### src/rtl/time_disp_pkg.sv
// Shared constants and types for the stopwatch time display scanner.
// Segment patterns are active-high, ordered {g,f,e,d,c,b,a}.
package time_disp_pkg;

  localparam int NUM_DIGITS = 6;

  typedef logic [2:0] slot_t;
  typedef logic [3:0] bcd_t;

  localparam logic [6:0] SEG_0    = 7'h3F;
  localparam logic [6:0] SEG_1    = 7'h06;
  localparam logic [6:0] SEG_2    = 7'h5B;
  localparam logic [6:0] SEG_3    = 7'h4F;
  localparam logic [6:0] SEG_4    = 7'h66;
  localparam logic [6:0] SEG_5    = 7'h6D;
  localparam logic [6:0] SEG_6    = 7'h7D;
  localparam logic [6:0] SEG_7    = 7'h07;
  localparam logic [6:0] SEG_8    = 7'h7F;
  localparam logic [6:0] SEG_9    = 7'h6F;
  localparam logic [6:0] SEG_DASH = 7'h40;
  localparam logic [6:0] SEG_OFF  = 7'h00;

endpackage

### src/rtl/bcd_to_seg7.sv
// Combinational BCD digit to active-high 7-segment pattern.
// Non-decimal nibbles (A-F) show a dash so corrupt bus data is visible.
module bcd_to_seg7
  import time_disp_pkg::*;
(
  input  logic [3:0] bcd,
  output logic [6:0] seg
);

  always_comb begin
    seg = SEG_DASH;
    case (bcd)
      4'd0:    seg = SEG_0;
      4'd1:    seg = SEG_1;
      4'd2:    seg = SEG_2;
      4'd3:    seg = SEG_3;
      4'd4:    seg = SEG_4;
      4'd5:    seg = SEG_5;
      4'd6:    seg = SEG_6;
      4'd7:    seg = SEG_7;
      4'd8:    seg = SEG_8;
      4'd9:    seg = SEG_9;
      default: seg = SEG_DASH;
    endcase
  end

endmodule

### src/rtl/time_display_scan.sv
// 6-digit multiplexed 7-segment driver for the stopwatch time bus, frame-snapshotted.
// Define LEADING_ZERO_BLANK_EN to blank leading zero minute digits.
module time_display_scan
  import time_disp_pkg::*;
#(
  parameter int DIV_CNT    = 50000,
  parameter int BLINK_FRM  = 64,
  parameter bit ACTIVE_LOW = 1'b1
) (
  input  logic       clk_core,
  input  logic       rst,
  input  logic [7:0] min_i,
  input  logic [7:0] sec_i,
  input  logic [7:0] ms_10_i,
  input  logic       blink_i,
  output logic [6:0] seg_o,
  output logic       dp_o,
  output logic [5:0] an_o,
  output logic       frame_o
);

  localparam int DW = (DIV_CNT > 1) ? $clog2(DIV_CNT) : 1;
  localparam int BW = (BLINK_FRM > 1) ? $clog2(BLINK_FRM) : 1;

  logic          run;
  logic [DW-1:0] div;
  slot_t         slot;
  logic [BW-1:0] bcnt;
  logic          phase_on;
  logic          blink_q;
  logic [7:0]    snap_min, snap_sec, snap_ms;
  logic [6:0]    seg_q;
  logic [5:0]    an_q;
  logic          dp_q;
  logic          frame_q;

  logic          div_end, frame_end, frame_start;
  bcd_t          nib;
  logic [6:0]    seg_d;
  logic [5:0]    an_d;
  logic          dp_d;

  // run is low only for the first cycle after reset, which doubles as the first frame start
  assign div_end     = (div == DW'(DIV_CNT - 1));
  assign frame_end   = run && div_end && (slot == slot_t'(NUM_DIGITS - 1));
  assign frame_start = !run || frame_end;

  always_comb begin
    nib  = '0;
    an_d = '0;
    dp_d = 1'b0;
    case (slot)
      3'd0:    begin nib = snap_min[7:4]; an_d = 6'b100000; end
      3'd1:    begin nib = snap_min[3:0]; an_d = 6'b010000; dp_d = 1'b1; end
      3'd2:    begin nib = snap_sec[7:4]; an_d = 6'b001000; end
      3'd3:    begin nib = snap_sec[3:0]; an_d = 6'b000100; dp_d = 1'b1; end
      3'd4:    begin nib = snap_ms[7:4];  an_d = 6'b000010; end
      3'd5:    begin nib = snap_ms[3:0];  an_d = 6'b000001; end
      default: begin nib = '0;            an_d = '0; end
    endcase
    if (blink_q && !phase_on) an_d = '0;
`ifdef LEADING_ZERO_BLANK_EN
    if (slot == 3'd0 && snap_min[7:4] == 4'd0) an_d = '0;
    if (slot == 3'd1 && snap_min == 8'h00) begin
      an_d = '0;
      dp_d = 1'b0;
    end
`endif
  end

  bcd_to_seg7 u_dec (
    .bcd (nib),
    .seg (seg_d)
  );

  always_ff @(posedge clk_core) begin
    if (!rst) begin
      run      <= 1'b0;
      div      <= '0;
      slot     <= '0;
      bcnt     <= '0;
      phase_on <= 1'b1;
      blink_q  <= 1'b0;
      snap_min <= '0;
      snap_sec <= '0;
      snap_ms  <= '0;
      seg_q    <= SEG_OFF;
      an_q     <= '0;
      dp_q     <= 1'b0;
      frame_q  <= 1'b0;
    end else begin
      run     <= 1'b1;
      frame_q <= frame_start;
      if (frame_start) begin
        snap_min <= min_i;
        snap_sec <= sec_i;
        snap_ms  <= ms_10_i;
      end
      if (frame_start || div_end) blink_q <= blink_i;
      if (run) begin
        div <= div_end ? '0 : div + 1'b1;
        if (div_end) slot <= (slot == slot_t'(NUM_DIGITS - 1)) ? '0 : slot + 3'd1;
        // outputs trail the slot counter by one cycle so all three change together
        seg_q <= seg_d;
        an_q  <= an_d;
        dp_q  <= dp_d;
      end
      if (frame_end) begin
        if (bcnt == BW'(BLINK_FRM - 1)) begin
          bcnt     <= '0;
          phase_on <= ~phase_on;
        end else begin
          bcnt <= bcnt + 1'b1;
        end
      end
    end
  end

  assign seg_o   = seg_q ^ {7{ACTIVE_LOW}};
  assign an_o    = an_q ^ {6{ACTIVE_LOW}};
  assign dp_o    = dp_q ^ ACTIVE_LOW;
  assign frame_o = frame_q;

endmodule

### config.mk
export PLATFORM = ihp-sg13g2
export DESIGN_NAME = time_display_scan
export DESIGN_NICKNAME = d
export VERILOG_FILES = /design/src/rtl/time_disp_pkg.sv /design/src/rtl/bcd_to_seg7.sv /design/src/rtl/time_display_scan.sv
export SDC_FILE = /design/constraint.sdc
export NUM_CORES = 1
export LEC_CHECK = 0
export BUFFER_PORTS_ARGS = -buffer_cell sg13g2_buf_2
export CORE_MARGIN = 24
export CORE_UTILIZATION = 51
export DETAILED_ROUTE_END_ITERATION = 8
export GPL_TIMING_DRIVEN = 0
export PLACE_DENSITY_LB_ADDON = 0.05
export SETUP_SLACK_MARGIN = 0.1
export SYNTH_ARGS = -nofsm -noshare
export SYNTH_HDL_FRONTEND = slang
export SYNTH_SLANG_ARGS = --single-unit
### constraint.sdc
create_clock -name clk_core -period 1.5 [get_ports clk_core]
set_input_delay 0.15 -clock clk_core [delete_from_list [all_inputs] [get_ports clk_core]]
set_output_delay 0.15 -clock clk_core [all_outputs]
set_load 0.05 [all_outputs]
==> results.md, run 1 <==
- Outcome: finished, violations left
- Failing checks: fanout limit
- Leak Pwr: 264 nW
- H-tree levels: 4
- CP bufs+invs: 6
- Final setup skew: 4.33 ps
- R2R setup slack: 40 ps
- Drt via density: 5.08
- Crit path cell chain: buf_8 > buf_16 > buf_16 > mux2_1 > a221oi_1 > buf_2 > buf_1 > buf_2 > o21ai_1 > a221oi_1 > a21o_1
- Final slew viol count: 0
- Worst vdd ir: 0.00556 V
- Critical Path End: seg_q[5]$_SDFFE_PN0P_
- Top FF cell, synth: dfrbpq_1
- Clk sink count: 67
- Drt drc: 0
- Clock latency on the worst-skew pair: 340 ps
- Fraction of layout cells with a size suffix above 1: 0.201
- Final hold viol count: 0
- Chip Width: 158 µm
- Root Driver: buf_4
- CTS buffer count: 17
- # rows: 28
- Fmax: 683 MHz
- TAP cells: 0
- Slowest-stage cell, CP: dfrbpq_1
- Register bit total from synthesis: 67
- Crit path max fanout: 8
- Initial Util: 0.531
- Yosys warning count: 1
- Die height: 158 µm
- Max-fanout violation count: 1
- First-pass GRT wire length: 17100 µm
- Placed insts: 457
- R2r worst-path depth: 11
- Setup crit end kind: register
- Crit. Startpoint: slot[0]$_SDFFE_PN0P_
- CP max stage delay: 190 ps
- Io pins: 42
- Tot Pwr: 4.18 mW
- Post-Syn Instances: 336
- Routed vias: 2659
- Fin crit share: 0.976
- Vias in the first global route: 2721
- Initial antenna violation count: 0
- CTS tree: done
- Drt first pass iters: 4
- Layout net count: 539
- RR Startpoint: slot[0]$_SDFFE_PN0P_
- Starting DRT DRC Count: 157
- RSZ-0062 raised after global routing: true
- Post-DP HPWL: 8290 µm
- Worst setup SP type: register
- Synth area leaders: dfrbpq_1, mux2_1, and2_1, nor2_1, xor2_1
- Fin cells: 523
- Mean Syn Cell Area: 18.4 µm²
- HP Class: in -> reg
- Power Density: 504 nW/µm²
- Max Cap Violations: 0
- Routed Antenna Nets: 0
- Least-Margin Pin Slew: 302 ps
- Post-synthesis sequential area ratio: 0.531
- Core Region: 11600 µm²
- Full die area: 25000 µm²
- Synth cell types: 32
- RR Endpoint: seg_q[5]$_SDFFE_PN0P_
- Worst slew margin: 0.879
- Post-synth top area share: 0.531
- GR Overflow Total: 0
- Clk pin slew, worst setup/hold paths: 30 ps
- Crit path time final: 1460 ps
- Buffers on Ports: 41
- Clock Path Buffers: 2
- GRT Util Overall: 0.0636
- Drt total wl: 11200 µm
- Setup violators final: 0
- Largest net degree at the start of global routing: 17
- Wire length per cell: 21.3 µm
- Synthesized area: 6180 µm²
- Worst path depth: 11
- WP data arrival: 1690 ps
- # diodes: 0
- P&R area growth vs syn: 34.1%
- WP data required: 1720 ps
- Area leader, netlist: dfrbpq_1
- Critical path type: reg -> reg
- Top delay family on crit path: compound AO/OA/AOI/OAI gates
- RePlAce Congestion: 0.481
[cells in the mapped netlist (6+ instances only)]
library cell,number
dfrbpq_1,67
nor2_1,39
mux2_1,34
and2_1,32
inv_1,20
nand2_1,20
xor2_1,16
o21ai_1,12
nand3_1,11
buf_1,10
xnor2_1,9
a21oi_1,7
a22oi_1,7
nand2b_1,7
nor2b_1,7
a221oi_1,6
nand4_1,6
[flip-flops by register name, summed over array words and instances, names as in the netlist, 3 cells and up]
register	flops
bcnt	6
div	16
snap_sec	8
snap_ms	8
seg_q	7
an_q	6
slot	3
snap_min	8
[worst reg2reg max path, stage by stage (launching register included)]
cell and delay, ps:
dfrbpq_1 190, buf_8 80, buf_16 70, buf_16 60, mux2_1 160, a221oi_1 170, buf_2 140, buf_1 70
buf_2 70, o21ai_1 50, a221oi_1 170, a21o_1 110
[power breakdown]
part	switching, mW	internal [mW]	total [mW]
logic	0.157	0.165	0.322
registers	0.0228	2.49	2.51
clock network	0.514	0.830	1.34
[logic make-up after synthesis]
group / share of synthesized area
flops: 0.531
simple gates: 0.196
buf+inv: 0.0531
compound gates: 0.0604
xor+xnor: 0.0587
other cells: 0.00117
mux: 0.0998
[metal layers]
metal	GRT usage	wire length, µm	share of wire
Metal5	0	0	0
Metal4	0	197	0.018
Metal3	0.102	4870	0.44
Metal2	0.158	6090	0.55
[timing repair]
action | in CTS | in global routing
endpoints found under the setup margin | 39 | 38
resized for setup | 31 | 25
endpoints found under the hold margin | 2 | 0
setup buffers | 17 | 17
hold buffers | 2 | 0
pin swaps | 6 | 13
[through the flow]
step                area [µm²]  hold WS, ps  worst slack, ps  utilization  TNS, ps
finish                    8290         72.3             36.3        0.712        0
global route              8290         41.3            -43.2        0.712    -43.2
CTS                       7930         60.3             25.3        0.682        0
detailed placement        7130          249             -377        0.613    -6690
global placement          7030          247            -14.5        0.604    -26.4
floorplan                 6660          182              181            -        0
[placed cells by master, fill, tap and decap left out, types with 6 or more instances in the layout]
| cell type | instances |
|---|---|
| nor2_1 | 37 |
| tiehi | 67 |
| nand3_1 | 11 |
| buf_2 | 50 |
| buf_8 | 25 |
| nand4_1 | 6 |
| xor2_1 | 16 |
| nand2b_1 | 6 |
| buf_16 | 8 |
| mux2_1 | 34 |
| dfrbpq_1 | 61 |
| inv_1 | 33 |
| a221oi_1 | 6 |
| a22oi_1 | 7 |
| xnor2_1 | 9 |
| nand2_1 | 19 |
| o21ai_1 | 12 |
| and2_1 | 32 |
| dfrbpq_2 | 6 |
| a21oi_1 | 7 |
| buf_1 | 37 |
| nor2b_1 | 6 |
[final cells by class]
type / instances / area (µm²)
flip-flops and latches: 67 / 3290
fillers: 553 / 3350
inverters: 20 / 109
clock inverters: 13 / 70.8
plain buffers: 16 / 269
tie cells: 67 / 486
repair buffers: 91 / 1080
multi-input cells: 232 / 2590
clock buffers: 17 / 392
[worst min path at each step]
| stage | cells after the start | slack [ps] | startpoint | to |
|---|---|---|---|---|
| after detailed placement | 1 | 250 | rst | run$_DFF_P_ |
| after global placement | 1 | 250 | rst | run$_DFF_P_ |
| after CTS | 3 | 60 | sec_i[1] | snap_sec[1]$_SDFFE_PN0P_ |
| final | 3 | 70 | sec_i[6] | snap_sec[6]$_SDFFE_PN0P_ |
| after global routing | 3 | 40 | sec_i[2] | snap_sec[2]$_SDFFE_PN0P_ |
| after floorplan | 0 | 180 | rst | run$_DFF_P_ |
No activity file was read; power rests on OpenSTA's default activity.
==> inputs of run 2 (changes only) <==
--- a/config.mk
+++ b/config.mk
@@ -7,7 +7,7 @@
 export LEC_CHECK = 0
 export BUFFER_PORTS_ARGS = -buffer_cell sg13g2_buf_2
 export CORE_MARGIN = 24
-export CORE_UTILIZATION = 51
+export CORE_UTILIZATION = 30
 export DETAILED_ROUTE_END_ITERATION = 8
 export GPL_TIMING_DRIVEN = 0
 export PLACE_DENSITY_LB_ADDON = 0.05
==> results.md, run 2 (synthesis gave the netlist of run 1 again) <==
- Io pins: 42 (unchanged)
- Critical path type: reg -> reg (unchanged)
- Buffers on Ports: 41 (unchanged)
- Clock latency on the worst-skew pair: 290 ps (was 340 ps)
- Most used cells in the layout excluding fill and tap cells: tiehi, dfrbpq_1, buf_2 (unchanged)
- First-pass GRT wire length: 18800 µm (was 17100 µm)
- P&R area growth vs syn: 38.9% (was 34.1%)
- Routed vias: 2614 (was 2659)
- Drt first pass iters: 4 (unchanged)
- Worst slew margin: 0.864 (was 0.879)
- Routed Antenna Nets: 0 (unchanged)
- CTS buffer count: 17 (unchanged)
- Failing checks: fanout limit (unchanged)
- Clk pin slew, worst setup/hold paths: 30 ps (about the same)
- Final hold viol count: 0 (unchanged)
- Wire length per cell: 23.2 µm (was 21.3 µm)
- Hold endpoint: blink_q$_SDFFE_PN0P_ (was snap_sec[6]$_SDFFE_PN0P_)
- GR Overflow Total: 0 (unchanged)
- Outcome: finished, violations left (unchanged)
- R2R setup slack: 110 ps (was 40 ps)
- Final worst slack: 111 ps (was 36.3 ps)
- Max-fanout violation count: 1 (unchanged)
- RePlAce Congestion: 0.485 (was 0.481)
- GRT Util Overall: 0.0470 (was 0.0636)
- Placed insts: 457 (unchanged)
- Setup violators final: 0 (unchanged)
- Chip Width: 192 µm (was 158 µm)
- Drt total wl: 12200 µm (was 11200 µm)
- Fill cell count: 1243 (was 553)
- Power Density: 596 nW/µm² (was 504 nW/µm²)
- Fin crit share: 0.926 (was 0.976)
- Least-Margin Pin Slew: 342 ps (was 302 ps)
- Crit path time final: 1390 ps (was 1460 ps)
- RSZ-0062 raised after global routing: true (unchanged)
- Hold Crit Depth: 3 (unchanged)
- RR Endpoint: seg_q[5]$_SDFFE_PN0P_ (unchanged)
- Worst setup SP type: register (unchanged)
- Top reg by flops: div (unchanged)
- Drt via density: 4.99 (was 5.08)
- Root Driver: buf_8 (was buf_4)
- Number of flip-flops under the largest register name: 16 (unchanged)
- Full die area: 36700 µm² (was 25000 µm²)
- Final TNS setup: 0 ps (unchanged)
- Setup WS pre-CTS: -389 ps (was -377 ps)
- Final slew viol count: 0 (unchanged)
- Worst Hold Slack: 37.0 ps (was 72.3 ps)
- HP Class: in -> reg (unchanged)
- Setup crit end kind: register (unchanged)
- Post-DP HPWL: 9040 µm (was 8290 µm)
- TAP cells: 0 (unchanged)
- Drt drc: 0 (unchanged)
- Final setup skew: 4.64 ps (was 4.33 ps)
- H-tree levels: 4 (unchanged)
- FF/Latch Area: 3300 µm² (was 3290 µm²)
- CTS tree: done (unchanged)
- # rows: 37 (was 28)
- Most common cell after layout, fill and taps aside: tiehi (unchanged)
- RR Startpoint: slot[0]$_SDFFE_PN0P_ (unchanged)
- Layout net count: 540 (was 539)
- R2r worst-path depth: 10 (was 11)
- Core Region: 20100 µm² (was 11600 µm²)
- Starting DRT DRC Count: 64 (was 157)
- Largest net degree at the start of global routing: 17 (unchanged)
- Fmax: 720 MHz (was 683 MHz)
- # diodes: 0 (unchanged)
- WP data required: 1680 ps (was 1720 ps)
- Initial antenna violation count: 0 (unchanged)
- WP data arrival: 1570 ps (was 1690 ps)
- Multi-input gate area: 2610 µm² (was 2590 µm²)
- Fraction of layout cells with a size suffix above 1: 0.208 (was 0.201)
- Die height: 192 µm (was 158 µm)
- Leak Pwr: 769 nW (was 264 nW)
- Initial Util: 0.308 (was 0.531)
- Clk sink count: 67 (unchanged)
- Hold Path Origin: blink_i (was sec_i[6])
- Clock Path Buffers: 2 (unchanged)
- Max Cap Violations: 0 (unchanged)
- Vias in the first global route: 2840 (was 2721)
- Crit path max fanout: 5 (was 8)
- Fin cells: 524 (was 523)
- Worst vdd ir: 0.00550 V (was 0.00556 V)
## run 2: cell types whose count changed in the layout (fill, tap and decap cells not counted), moves of 2 or more
cell	before	now
buf_16	8	23
dfrbpq_2	6	9
buf_2	50	52
buf_8	25	8
buf_1	37	41
dfrbpq_1	61	58
buf_4	2	0
## run 2: cell type report
cell class / count / area share
Clock inverter: 13 / 0.00824
Tie cell: 67 / 0.0566
Sequential cell: 67 / 0.384
Inverter: 20 / 0.0127
Timing Repair Buffer: 92 / 0.116
Multi-Input combinational cell: 232 / 0.304
Buffer: 16 / 0.0315
Clock buffer: 17 / 0.0872
## run 2: report_power, final
| part | switching (mW) | internal (mW) |
|---|---|---|
| clock network | 0.678 | 1.62 |
| logic | 0.156 | 0.155 |
| registers | 0.0226 | 2.49 |
| total | 0.857 | 4.27 |
## run 2: what timing repair did
action,in CTS,in global routing
cloned,0,0
setup endpoints to repair,46,40
hold endpoints to repair,1,0
resized for setup,34,19
hold buffers,1,0
pin swaps,8,15
setup buffers,15,21
## run 2: per-stage QoR
stage	power, mW	util	cell area [µm²]
detailed placement	2.81	0.355	7130
CTS	5.16	0.412	8260
global route	5.29	0.428	8590
global placement	2.80	0.350	7030
floorplan	2.72	-	6660
finish	5.12	0.428	8590
## run 2: layer usage
| layer | up-vias | routed length (µm) | GRT usage | part of all wire |
|---|---|---|---|---|
| Metal5 | - | 0 | 0 | 0 |
| Metal1 | 1477 | - | - | - |
| Metal3 | 20 | 5600 | 0.0772 | 0.46 |
| Metal2 | 1117 | 6450 | 0.115 | 0.53 |
| Metal4 | 0 | 113 | 0 | 0.0093 |
## run 2: worst max-delay path, stage by stage, from the launching register on
cell and delay (ps):
dfrbpq_2 180, buf_8 80, buf_16 70, mux2_1 150
a221oi_1 170, buf_2 130, buf_8 70, buf_1 80
o21ai_1 60, a221oi_1 170, a21o_1 110
## run 2: how the worst max path moves through the flow
stage	from	endpoint	cells past startpoint
final	slot[0]$_SDFFE_PN0P_	seg_q[5]$_SDFFE_PN0P_	10
after global routing	slot[0]$_SDFFE_PN0P_	seg_q[6]$_SDFFE_PN0P_	11
after CTS	slot[0]$_SDFFE_PN0P_	seg_q[5]$_SDFFE_PN0P_	9
after detailed placement	slot[0]$_SDFFE_PN0P_	snap_min[3]$_SDFFE_PN0P_	11
after global placement	div[10]$_SDFFE_PN0P_	snap_sec[3]$_SDFFE_PN0P_	8
after floorplan	div[10]$_SDFFE_PN0P_	snap_sec[3]$_SDFFE_PN0P_	8
==> inputs of run 3 (changes only) <==
--- a/config.mk
+++ b/config.mk
@@ -11,7 +11,8 @@
 export DETAILED_ROUTE_END_ITERATION = 8
 export GPL_TIMING_DRIVEN = 0
 export PLACE_DENSITY_LB_ADDON = 0.05
-export SETUP_SLACK_MARGIN = 0.1
+export SETUP_SLACK_MARGIN = 0.4
+export SKIP_LAST_GASP = 1
 export SYNTH_ARGS = -nofsm -noshare
 export SYNTH_HDL_FRONTEND = slang
 export SYNTH_SLANG_ARGS = --single-unit
==> results.md, run 3 (synthesis gave the netlist of run 1 again) <==
- # rows: 37 (unchanged)
- Final Cell Area: 9120 µm² (was 8590 µm²)
- Buffers on Ports: 41 (unchanged)
- CTS buffer count: 17 (unchanged)
- Crit path cell chain: buf_8 > buf_16 > buf_16 > buf_1 > mux2_1 > a21oi_2 > a221oi_1 > buf_2 > buf_1 > a21oi_1 > nor2b_1 > a22oi_1 (was buf_8 > buf_16 > mux2_1 > a221oi_1 > buf_2 > buf_8 > buf_1 > o21ai_1 > a221oi_1 > a21o_1)
- Max-fanout violation count: 1 (unchanged)
- Top reg by flops: div (unchanged)
- TAP cells: 0 (unchanged)
- CP max stage delay: 180 ps (about the same)
- Chip Width: 192 µm (unchanged)
- Drt via density: 4.85 (was 4.99)
- Vias in the first global route: 2949 (was 2840)
- First-pass GRT wire length: 19300 µm (was 18800 µm)
- Least-Margin Pin Slew: 236 ps (was 342 ps)
- H-tree levels: 4 (unchanged)
- Worst Hold Slack: 38.2 ps (was 37.0 ps)
- Crit path max fanout: 8 (was 5)
- Wire length per cell: 23.0 µm (was 23.2 µm)
- Outcome: finished, violations left (unchanged)
- Clk sink count: 67 (unchanged)
- Starting DRT DRC Count: 96 (was 64)
- P&R area growth vs syn: 47.5% (was 38.9%)
- Area post-placement: 7200 µm² (was 7130 µm²)
- Final hold viol count: 0 (unchanged)
- Initial Util: 0.308 (unchanged)
- Tot Pwr: 5.17 mW (was 5.12 mW)
- Top delay family on crit path: buffers and inverters (was compound AO/OA/AOI/OAI gates)
- # diodes: 0 (unchanged)
- Setup crit end kind: register (unchanged)
- Core Region: 20100 µm² (unchanged)
- GR Overflow Total: 0 (unchanged)
- WP data required: 1670 ps (was 1680 ps)
- Clock latency on the worst-skew pair: 290 ps (about the same)
- Crit path time final: 1470 ps (was 1390 ps)
- Most common cell after layout, fill and taps aside: tiehi (unchanged)
- Drt drc: 0 (unchanged)
- Fraction of layout cells with a size suffix above 1: 0.259 (was 0.208)
- Drt first pass iters: 4 (unchanged)
- Fill cell count: 1208 (was 1243)
- Max Cap Violations: 0 (unchanged)
- CTS tree: done (unchanged)
- Final slew viol count: 0 (unchanged)
- Full die area: 36700 µm² (unchanged)
- Leak Pwr: 749 nW (was 769 nW)
- Most used cells in the layout excluding fill and tap cells: tiehi, buf_2, dfrbpq_1 (was tiehi, dfrbpq_1, buf_2)
- Largest net degree at the start of global routing: 17 (unchanged)
- CP bufs+invs: 6 (was 5)
- Root Driver: buf_8 (unchanged)
- Net Sw Frac: 0.166 (was 0.167)
- Clk pin slew, worst setup/hold paths: 30 ps (about the same)
- Routed Antenna Nets: 0 (unchanged)
- Cell-internal power: 4.31 mW (was 4.27 mW)
- Clock Path Buffers: 2 (unchanged)
- Worst vdd ir: 0.00697 V (was 0.00550 V)
- RSZ-0062 raised after global routing: true (unchanged)
- Power Density: 567 nW/µm² (was 596 nW/µm²)
- Fmax: 682 MHz (was 720 MHz)
- Clk pwr share: 0.446 (was 0.449)
- Slowest-stage cell, CP: dfrbpq_2 (unchanged)
- Worst slew margin: 0.906 (was 0.864)
- WP data arrival: 1640 ps (was 1570 ps)
- Comb pwr share: 0.068 (was 0.061)
- Final setup skew: 8.45 ps (was 4.64 ps)
- Seq pwr share: 0.486 (was 0.491)
- Switch Pwr: 0.861 mW (was 0.857 mW)
- Failing checks: fanout limit (unchanged)
- Initial antenna violation count: 0 (unchanged)
- Routed vias: 2678 (was 2614)
- Die height: 192 µm (unchanged)
- Number of flip-flops under the largest register name: 16 (unchanged)
- Io pins: 42 (unchanged)
- Layout net count: 566 (was 540)
- Fin crit share: 0.977 (was 0.926)
- Worst setup SP type: register (unchanged)
- GRT Util Overall: 0.0483 (was 0.0470)
- Critical path type: reg -> reg (unchanged)
- Drt total wl: 12700 µm (was 12200 µm)
- HP Class: in -> reg (unchanged)
- Setup violators final: 0 (unchanged)
- RePlAce Congestion: 0.479 (was 0.485)
- Post-DP HPWL: 9120 µm (was 9040 µm)
run 3: cell count changes in the layout (fill, tap and decap cells not counted), moves of 3 or more:
cell / before / now
buf_1: 41 / 51
buf_16: 23 / 28
buf_2: 52 / 59
buf_4: 0 / 3
buf_8: 8 / 11
dfrbpq_1: 58 / 55
dfrbpq_2: 9 / 12
nand2_1: 18 / 13
nand2_2: 3 / 8
nor2_1: 37 / 29
nor2_2: 3 / 11
run 3: worst paths after layout:
check	from	end	slack, ps	depth (start not counted)
worst min register to register	seg_q[4]$_SDFFE_PN0P_	seg_q[4]$_SDFFE_PN0P_	300	2
worst max register to register	slot[0]$_SDFFE_PN0P_	seg_q[3]$_SDFFE_PN0P_	30	12
worst min-delay path	blink_i	blink_q$_SDFFE_PN0P_	40	3
worst max-delay path	slot[0]$_SDFFE_PN0P_	seg_q[3]$_SDFFE_PN0P_	30	12
run 3: final cells by class:
class / instances / area (µm²) / area share
Clock buffer: 19 / 764 / 0.0837
Clock inverter: 13 / 70.8 / 0.00776
Sequential cell: 67 / 3300 / 0.362
Multi-Input combinational cell: 232 / 2660 / 0.291
Inverter: 20 / 109 / 0.0119
Tie cell: 67 / 486 / 0.0533
Buffer: 16 / 272 / 0.0298
Timing Repair Buffer: 118 / 1460 / 0.160
run 3: per-layer routing:
metal	wire (µm)	global-route usage
Metal5	0	0
Metal4	72	0
Metal2	6880	0.113
Metal3	5720	0.0828
run 3: power by group through the flow:
stage,combinational [mW],sequential [mW],clock (mW)
2_1_floorplan,0.194,2.53,0
3_3_place_gp,0.268,2.53,0
3_5_place_dp,0.277,2.53,0
4_1_cts,0.323,2.52,2.36
5_1_grt,0.386,2.52,2.45
6_report,0.352,2.52,2.31
run 3: metrics by stage:
step / setup WS [ps] / setup TNS (ps) / std cells / utilization
6_report: 34.1 / 0 / 552 / 0.454
5_1_grt: -72.8 / -393 / 552 / 0.454
4_1_cts: -13.0 / -13.0 / 533 / 0.436
3_5_place_dp: -407 / -8230 / 457 / 0.359
3_3_place_gp: -52.3 / -859 / 443 / 0.354
2_1_floorplan: 228 / 0 / 402 / -
run 3: tightest hold or removal path, cell delays in order:
cell,delay [ps]
buf_2,60
nand2_1,30
a21oi_1,50
run 3: timing repair:
action / 4_1_cts / 5_1_grt
hold buffers: 1 / 0
gates resized for setup: 48 / 33
setup endpoints to repair: 56 / 60
endpoints found under the hold margin: 1 / 0
setup buffers: 43 / 19
pin swaps: 22 / 32
